**config.mk**
```make
export PLATFORM = asap7
export DESIGN_NAME = idli_sqi_fetch_m
export DESIGN_NICKNAME = d
export VERILOG_FILES = /design/src/rtl/idli_sqi_fetch_m.sv
export SDC_FILE = /design/constraint.sdc
export NUM_CORES = 1
export LEC_CHECK = 0
export BUFFER_PORTS_ARGS = -buffer_cell BUFx2_ASAP7_75t_R
export CAP_MARGIN = 25
export CELL_PAD_IN_SITES_DETAIL_PLACEMENT = 1
export CELL_PAD_IN_SITES_GLOBAL_PLACEMENT = 1
export CORE_ASPECT_RATIO = 0.9
export CORE_UTILIZATION = 30
export CORNER = TC
export CTS_CLUSTER_DIAMETER = 8
export DETAILED_ROUTE_END_ITERATION = 7
export HOLD_SLACK_MARGIN = 12.0
export PLACE_DENSITY_LB_ADDON = 0.1
export SLEW_MARGIN = 20
export SYNTH_ARGS = -nofsm -noshare
export SYNTH_HDL_FRONTEND = slang
export SYNTH_SLANG_ARGS = --single-unit
export TNS_END_PERCENT = 5
```
**constraint.sdc**
```tcl
# times in ps, capacitances in fF
create_clock -name i_sq_gck -period 500 [get_ports i_sq_gck]
set_input_delay 100 -clock i_sq_gck [delete_from_list [all_inputs] [get_ports i_sq_gck]]
set_output_delay 100 -clock i_sq_gck [all_outputs]
set_load 10 [all_outputs]
```
**src/rtl/idli_sqi_fetch_m.sv**
```systemverilog
// SQI sequential-read fetch engine: issues READ 0x03 + 24b address, then streams
// one 16b instruction word every four GCK cycles, aligned to the shared sync counter.
module idli_sqi_fetch_m (
   input  logic        i_sq_gck,
   input  logic        i_sq_rst_n,
   input  logic        i_sq_redir,
   input  logic [15:0] i_sq_redir_addr,
   output logic [1:0]  o_sq_ctr,
   output logic [15:0] o_sq_enc,
   output logic        o_sq_enc_vld,
   output logic        o_sq_cs_n,
   output logic [3:0]  o_sq_sio,
   output logic        o_sq_sio_oe,
   input  logic [3:0]  i_sq_sio
);

   typedef enum logic [2:0] {
      ST_IDLE,
      ST_CMD,
      ST_ADDR,
      ST_DUMMY,
      ST_DATA
   } state_t;

   state_t            state_q, state_d;
   logic [2:0]        phase_q, phase_d;
   logic [1:0]        ctr_q;
   logic [15:0]       addr_q;
   logic [2:0][3:0]   nib_q;
   logic [23:0]       byte_addr;
   logic [3:0]        addr_nib;

   assign byte_addr = {7'b0, addr_q, 1'b0};

   always_ff @(posedge i_sq_gck or negedge i_sq_rst_n) begin
      if (!i_sq_rst_n) begin
         state_q <= ST_IDLE;
         phase_q <= 3'd0;
         ctr_q   <= 2'd0;
         addr_q  <= 16'd0;
         nib_q   <= '0;
      end else begin
         state_q <= state_d;
         phase_q <= phase_d;
         ctr_q   <= ctr_q + 2'd1;
         if (i_sq_redir)
            addr_q <= i_sq_redir_addr;
         // Nibble 3 is never stored: it is forwarded straight from the pins.
         if (state_q == ST_DATA) begin
            case (ctr_q)
               2'd0:    nib_q[0] <= i_sq_sio;
               2'd1:    nib_q[1] <= i_sq_sio;
               2'd2:    nib_q[2] <= i_sq_sio;
               default: nib_q    <= nib_q;
            endcase
         end
      end
   end

   always_comb begin
      addr_nib = 4'h0;
      case (phase_q)
         3'd0:    addr_nib = byte_addr[23:20];
         3'd1:    addr_nib = byte_addr[19:16];
         3'd2:    addr_nib = byte_addr[15:12];
         3'd3:    addr_nib = byte_addr[11:8];
         3'd4:    addr_nib = byte_addr[7:4];
         3'd5:    addr_nib = byte_addr[3:0];
         default: addr_nib = 4'h0;
      endcase
   end

   always_comb begin
      state_d     = state_q;
      phase_d     = phase_q + 3'd1;
      o_sq_cs_n   = 1'b1;
      o_sq_sio_oe = 1'b0;
      o_sq_sio    = 4'h0;
      case (state_q)
         ST_IDLE: begin
            phase_d = 3'd0;
            // Leaving at ctr==1 puts CMD at ctr==2, so the first data nibble lands on ctr==0.
            if (ctr_q == 2'd1)
               state_d = ST_CMD;
         end
         ST_CMD: begin
            o_sq_cs_n   = 1'b0;
            o_sq_sio_oe = 1'b1;
            o_sq_sio    = phase_q[0] ? 4'h3 : 4'h0;
            if (phase_q == 3'd1) begin
               state_d = ST_ADDR;
               phase_d = 3'd0;
            end
         end
         ST_ADDR: begin
            o_sq_cs_n   = 1'b0;
            o_sq_sio_oe = 1'b1;
            o_sq_sio    = addr_nib;
            if (phase_q == 3'd5) begin
               state_d = ST_DUMMY;
               phase_d = 3'd0;
            end
         end
         ST_DUMMY: begin
            o_sq_cs_n = 1'b0;
            if (phase_q == 3'd1) begin
               state_d = ST_DATA;
               phase_d = 3'd0;
            end
         end
         ST_DATA: begin
            o_sq_cs_n = 1'b0;
            phase_d   = 3'd0;
         end
         default: begin
            state_d = ST_IDLE;
            phase_d = 3'd0;
         end
      endcase
      if (i_sq_redir) begin
         state_d = ST_IDLE;
         phase_d = 3'd0;
      end
   end

   assign o_sq_ctr     = ctr_q;
   assign o_sq_enc     = {i_sq_sio, nib_q[2], nib_q[1], nib_q[0]};
   assign o_sq_enc_vld = (state_q == ST_DATA) && (ctr_q == 2'd3) && !i_sq_redir;

endmodule

```
# Word level (Yosys, flattened, before mapping)
# Index checks and enable logic that the tools add are counted.
totals:
  elab_cells: 53
  in_bits: 23
  ff_bits: 36
  out_inout_bits: 25
classes:
  n_eq_ne: 17
  reduce_logical: 12
  addsub: 2
  mux: 15
ops:
  columns: ["op", "count"]
  rows:
  - ["$mux 3", 8]
  - ["$pmux 4 s5", 1]
  - ["$pmux 3 s5", 1]
  - ["$eq 3x2->1 const B", 4]
  - ["$ne 3x3->1 const B", 4]
  - ["$eq 3x3->1 const B", 3]
  - ["$pmux 4 s2", 1]
  - ["$eq 3x1->1 const B", 2]
  - ["$pmux 3 s2", 1]
  - ["$reduce_and 2->1", 3]
  - ["$reduce_and 5->1", 1]
  - ["$eq 2x2->1 const B", 2]
  - ["$reduce_or 2->1", 2]
  - ["$reduce_or 4->1", 1]
  - ["$add 3x1->3 const B", 1]
  - ["$logic_not 3->1", 1]
  - ["$add 2x1->2 const B", 1]
  - ["$eq 2x1->1 const B", 1]
  - ["$logic_and 1x1->1", 2]
  - ["$logic_not 2->1", 1]
  - ["$mux 1", 2]
  - ["$mux 2", 1]
  - ["$ne 2x2->1 const B", 1]
  - ["$logic_not 1->1", 1]

# Depth between registers and ports, before layout
# Gate-level depths: netlist of run 1.
depth:
  depth_word: 4
  ltp_mapped: 6
  mapped_depth_nobuf: 4

# Least setup slack after synthesis of run 1
# Ideal clock, no wire load.
synth_path:
  kind: "register to output"
  from: "reg phase_q[1]"
  to: "out o_sq_sio[2]"
  path_stages_with_launch: 5
  n_path_buf: 1
  required_ps: 400.0
  arrival_ps: 223.7
  slack_ps: 176.3
  path_cell_list: "DFFASRHQNx1 > BUFx2 > OR3x1 > OA211x2 > AOI211x1"
synth_between:
  elab_chain_len: 3
  word_cells_on_any_way: 7
  classes_between: "eq/ne (5); mux (2)"
synth_lines:
  columns: ["element", "line", "source"]
  rows:
  - ["start: declaration", "26", "logic [2:0] phase_q, phase_d;"]
  - ["start signal: assignment", "44", "phase_q <= phase_d;"]
  - ["$eq 3x1->1, or another cell as far along", "62", "case (phase_q)"]
  - ["$pmux 4 s5 (*)", "62", null]
  - ["$pmux 4 s2 (*)", "79", "case (state_q)"]
  - ["end: declaration", "12", "output logic [3:0] o_sq_sio,"]
# Mark *: on every way between the ends. The rest lies on a longest branch, timed or not.

# Worst setup path in the final report of run 1
# Same ends and word-level chain as after synthesis.

==> flow_summary.ini, run 1 <==
[floorplan]
fp.coreArea_sq_um = 89.97
fp.dieW_um = 12.16
dieArea_sq_um = 135.4
die_h_um = 11.14
ios = 48
rows = 33
start_util_pct = 30.95

[synthesis]
synth_largest_area_cell = DFFASRHQNx1
syn-cell-area_sq_um = 27.85
synth_area_per_cell_sq_um = 0.1443
yosysSeqAreaShare_pct = 49.01
synth_cells = 193
postSynth.asyncResetShare_pct = 100.0
ys_warn_count = 1
ys.flop_type = DFFASRHQNx1
yosysTopAreaCellShare_pct = 49.01
yosysMostFrequentCell = DFFASRHQNx1
synth.area.top_cells = DFFASRHQNx1 (49%), AO21x1 (6.6%), OA21x2 (6.6%), NOR2x1 (5.3%), NAND2x1 (3.8%)
synthTopCellsByCount = DFFASRHQNx1 (36), AO21x1 (21), INVx1 (21), OA21x2 (18), NOR2x1 (17)
synth_cell_types = 30
ys_seq_elements = 36

[power_and_ir_drop]
powerDensity_nw_per_um2 = 4691
pwr-share-comb_pct = 22.3
switchingPower_uw = 58.73
seqPwrFrac_pct = 45.3
p_int_uw = 100.6
irDropWorstVdd_mv = 1.292
p_leak_uw = 0.02298
clock_power_share_pct = 32.4
swShare_pct = 36.86

[layout]
final_layout_size_suffix_gt1_share_pct = 35.45
finalNetCount = 290
post-route-util_pct = 37.76
area_growth_pct = 21.99
n_antenna_cell = 0
finalNonFillerCells = 334

[clock_network]
h-tree-depth = 2
clockBufferDepth = 2
clkLatencyLatePin_ps = 54
cts.reportedPaths.clkPinSlew_ps = 38
hold_buffers = 0
postCtsResizedCells = 0
numCtsBuffers = 5
cts_sinks = 36
cts_tree = built
cts-root-buf = BUFx2
cts_setup_buffers = 0

[sta]
fin_crit_sh_pct = 85.26
fin_hold_ws_ps = 57.65
max_slew_margin_pct = 49.54
setup_viol = 0
tightest_slew_ps = 161.5
finalHoldViolCount = 0
fmax_ghz = 2.346
maxSlewViolCount = 0
finClkSkew_ps = 4.621
setup_tns_ps = 0
layout_setup_ws_ps = 73.71
grt_setup_unrepaired = no
finalCriticalPeriod_ps = 426.3

[routing]
route.m3.wl_um = 259
dr_wl_m4_um = 32
drt-pass1-iter-count = 2
wl_m2_um = 239
drt_iter0_markers = 39
routed_wl_um = 563
vias_per_cell = 5.743
ant_nets = 0
vias = 1918
drcViolationCount = 0
wl_per_cell_um = 1.686

[worst_setup_path]
critPathArrivalTime_ps = 326
startpoint_type = flip-flop
cp_top_family = flip-flops
worst-path-buf-inv = 2
critPathMaxStageDelay_ps = 100
cp-end-kind = primary output
crit_type = reg2out
crit_chain = INVx1 > NAND2x1 > OA22x2 > AOI211x1 > BUFx2
cp.required_ps = 400
crit_slowest_cell = DFFASRHQNx1
worstPathMaxFanout = 11

[outcome]
status = complete, no violations

[placed_design]
port_buffers = 47
dp_hpwl_um = 433.7
gp_congestion = 0.5419
placed_cells = 326
dpl_worst_slack_ps = 139.9

[run]
cap_violations = 0

[global_route]
grt_usage_pct = 5.408
grt_pass1_vias = 1981
grt_max_degree = 37
grt_pass1_wl_um = 935
grt_overflow = 0

[min_path]
hold_path_class = in2reg
## registers in the layout, summed over array words and instances (netlist names)
signal    flops
addr_q       16
o_sq_ctr      2
o_sq_enc     12
phase_q       3
state_q       3
## power by group through the flow
| stage | combinational [uW] | clock, uW | sequential (uW) |
|---|---|---|---|
| finish | 35.5 | 51.7 | 72.2 |
| global route | 37.4 | 55.0 | 72.7 |
| CTS | 35.9 | 52.6 | 72.4 |
| detailed placement | 35.8 | 0 | 74.5 |
| global placement | 35.7 | 0 | 74.6 |
| floorplan | 28.2 | 0 | 73.0 |
## worst paths after layout
kind | start | endpoint | slack (ps) | depth (start not counted)
worst min-delay path | i_sq_redir_addr[13] | addr_q[13]$_DFFE_PN0P_ | 58 | 2
worst min register to register | o_sq_ctr[0]$_DFF_PN0_ | o_sq_ctr[0]$_DFF_PN0_ | 65 | 0
min in group asynchronous | i_sq_rst_n | addr_q[14]$_DFFE_PN0P_ | 67 | 1
max in group asynchronous | i_sq_rst_n | addr_q[1]$_DFFE_PN0P_ | 393 | 1
worst max-delay path | phase_q[1]$_DFF_PN0_ | o_sq_sio[2] | 74 | 5
worst max register to register | phase_q[1]$_DFF_PN0_ | state_q[2]$_DFFE_PN0P_ | 236 | 4
## cell families after synthesis
family,synth area share (%)
AND/OR/NAND/NOR,21.26
AO/OA/AOI/OAI,18.53
buffers and inverters,9.895
flip-flops,49.01
XOR/XNOR,1.152
other,0.1571
## cells in the final DEF, fill, tap and decap left out, types with 2 or more instances in the layout
cell	n
AND2x2	9
AND3x1	9
AO21x1	21
BUFx2	52
DFFASRHQNx1	36
INVx1	21
INVx2	3
INVx4	2
NAND2x1	12
NOR2x1	17
OA211x2	3
OA21x2	18
OAI22x1	3
OR3x1	6
OR4x1	5
TIEHIx1	36
## layout make-up
class	instances	area, sq um
Tie cell	36	1.575
Timing Repair Buffer	48	3.514
Clock inverter	2	0.1604
Multi-Input combinational cell	115	11.40
Sequential cell	36	13.65
Tap cell	66	1.925
Clock buffer	6	0.5686
Inverter	25	1.181
Fill cell	562	56.00
## metal layers
| layer | vias up | global-route usage [%] | part of all wire, % |
|---|---|---|---|
| M1 | 746 | - | - |
| M2 | 1047 | 12.06 | 42 |
| M3 | 83 | 10.02 | 46 |
| M4 | 42 | 2.230 | 5.7 |
| M5 | 0 | 2.318 | 5.7 |
| M6 | 0 | 0 | 0 |
| M7 | - | 0 | 0 |
## metrics by stage
stage	area (sq um)	power, uW
after floorplan	29.38	101.2
after global placement	33.24	110.3
after detailed placement	33.24	110.3
after CTS	33.97	160.9
after global routing	33.97	165.1
final	33.97	159.3
Power figures use the tool's default switching activity.
==> inputs of run 2 (changes only) <==
--- a/config.mk
+++ b/config.mk
@@ -8,14 +8,14 @@
 export BUFFER_PORTS_ARGS = -buffer_cell BUFx2_ASAP7_75t_R
 export CAP_MARGIN = 25
 export CELL_PAD_IN_SITES_DETAIL_PLACEMENT = 1
-export CELL_PAD_IN_SITES_GLOBAL_PLACEMENT = 1
+export CELL_PAD_IN_SITES_GLOBAL_PLACEMENT = 2
 export CORE_ASPECT_RATIO = 0.9
 export CORE_UTILIZATION = 30
 export CORNER = TC
 export CTS_CLUSTER_DIAMETER = 8
 export DETAILED_ROUTE_END_ITERATION = 7
 export HOLD_SLACK_MARGIN = 12.0
-export PLACE_DENSITY_LB_ADDON = 0.1
+export PLACE_DENSITY_LB_ADDON = 0.2
 export SLEW_MARGIN = 20
 export SYNTH_ARGS = -nofsm -noshare
 export SYNTH_HDL_FRONTEND = slang
==> flow_summary.ini, run 2 (same netlist as run 1, synthesis figures left out) <==
[layout]
largest_reg_flops = 16
final_layout_size_suffix_gt1_share_pct = 35.45
layout_common_cells = BUFx2 (53), DFFASRHQNx1 (36), TIEHIx1 (36)
regMostFlops = addr_q
n_antenna_cell = 0
final_common_cell = BUFx2
finalNetCount = 290
post-route-util_pct = 37.72
area_growth_pct = 21.88

[sta]
finalCriticalPeriod_ps = 427.4
fin_crit_sh_pct = 85.48
setup_tns_ps = 0
fmax_ghz = 2.340
grt_setup_unrepaired = no
maxSlewViolCount = 0
max_slew_margin_pct = 50.32
setup_viol = 0
finClkSkew_ps = 6.205
finalHoldViolCount = 0
tightest_slew_ps = 159.0

[placed_design]
dp_hpwl_um = 433.3
gp_congestion = 0.5183
port_buffers = 47

[routing]
ant_nets = 0
drcViolationCount = 0
drt-pass1-iter-count = 2
routed_wl_um = 578
vias = 1930
route.m3.wl_um = 251
wl_m2_um = 256
wl_per_cell_um = 1.731
drt_iter0_markers = 29
dr_wl_m4_um = 41
vias_per_cell = 5.778

[floorplan]
fp.coreArea_sq_um = 89.97
die_h_um = 11.14
dieArea_sq_um = 135.4
rows = 33
ios = 48
start_util_pct = 30.95
fp.dieW_um = 12.16

[clock_network]
cts_tree = built
cts-root-buf = BUFx2
h-tree-depth = 2
cts_sinks = 36
clockBufferDepth = 2
postCtsResizedCells = 0
cts.reportedPaths.clkPinSlew_ps = 35
hold_buffers = 0
clkLatencyLatePin_ps = 54
numCtsBuffers = 5
cts_setup_buffers = 0

[worst_setup_path]
worstPathMaxFanout = 11
worst-path-buf-inv = 2
critPathArrivalTime_ps = 327
cp.required_ps = 400
cp_top_family = flip-flops
crit_slowest_cell = DFFASRHQNx1
crit_chain = INVx1 > NAND2x1 > OA22x2 > AOI211x1 > BUFx2
critPathMaxStageDelay_ps = 100
crit_type = reg2out
startpoint_type = flip-flop
cp-end-kind = primary output

[global_route]
grt_pass1_wl_um = 947
grt_usage_pct = 5.497
grt_overflow = 0
grt_pass1_vias = 1959
grt_max_degree = 37

[run]
cap_violations = 0

[power_and_ir_drop]
p_leak_uw = 0.02290
switchingPower_uw = 57.07
irDropWorstVdd_mv = 1.072
powerDensity_nw_per_um2 = 4630
pwr-share-comb_pct = 22.6
p_int_uw = 100.1
clock_power_share_pct = 31.4
seqPwrFrac_pct = 46.0
swShare_pct = 36.32
power_uw = 157.1

[min_path]
hold_path_class = in2reg

[outcome]
status = complete, no violations
-- run 2: changes by cell type in the layout (fill, tap and decap cells not counted) --
cell	previous run	this run
INVx3	1	0
BUFx8	0	1
BUFx10	1	0
BUFx2	52	53
-- run 2: path summary, 6_finish.rpt --
path / from / end / slack (ps) / cells after the start
worst max-delay path: phase_q[1]$_DFF_PN0_ / o_sq_sio[2] / 73 / 5
worst min-delay path: i_sq_redir_addr[10] / addr_q[10]$_DFFE_PN0P_ / 60 / 2
worst max register to register: state_q[0]$_DFFE_PN0P_ / o_sq_enc[4]$_DFFE_PN0P_ / 233 / 4
worst min register to register: o_sq_ctr[0]$_DFF_PN0_ / o_sq_ctr[0]$_DFF_PN0_ / 65 / 0
max in group asynchronous: i_sq_rst_n / addr_q[3]$_DFFE_PN0P_ / 395 / 1
min in group asynchronous: i_sq_rst_n / o_sq_enc[10]$_DFFE_PN0P_ / 72 / 1
-- run 2: area by class of cell --
| type | instances | area (sq um) |
|---|---|---|
| inverters | 25 | 1.181 |
| tie cells | 36 | 1.575 |
| well taps | 66 | 1.925 |
| repair buffers | 48 | 3.514 |
| fillers | 574 | 56.03 |
| flip-flops and latches | 36 | 13.65 |
| clock inverters | 1 | 0.08748 |
| multi-input cells | 115 | 11.40 |
| clock buffers | 7 | 0.6124 |
-- run 2: metal layers --
metal / vias to the layer above / part of all wire [%] / global-route usage, %
M7: - / 0 / 0
M4: 36 / 7.1 / 2.113
M1: 746 / - / -
M6: 0 / 0 / 0
M5: 0 / 4.8 / 2.349
M3: 91 / 43 / 9.634
M2: 1057 / 44 / 13.06
-- run 2: power by group through the flow --
stage                     Clock, uW  Sequential (uW)  Combinational, uW
after detailed placement          0             74.4               35.8
after global routing           53.1             72.6               37.4
after global placement            0             74.5               35.7
after CTS                      51.0             72.3               35.9
after floorplan                   0             73.0               28.2
final                          49.4             72.3               35.5
-- run 2: metrics by stage --
stage	setup slack, ps	hold slack, ps	area, sq um	instances
2_1_floorplan	176.3	59.50	29.38	228
3_3_place_gp	142.1	65.13	33.24	326
3_5_place_dp	137.0	65.29	33.24	326
4_1_cts	70.71	57.56	33.94	334
5_1_grt	60.27	54.35	33.94	334
6_report	72.59	59.89	33.94	334
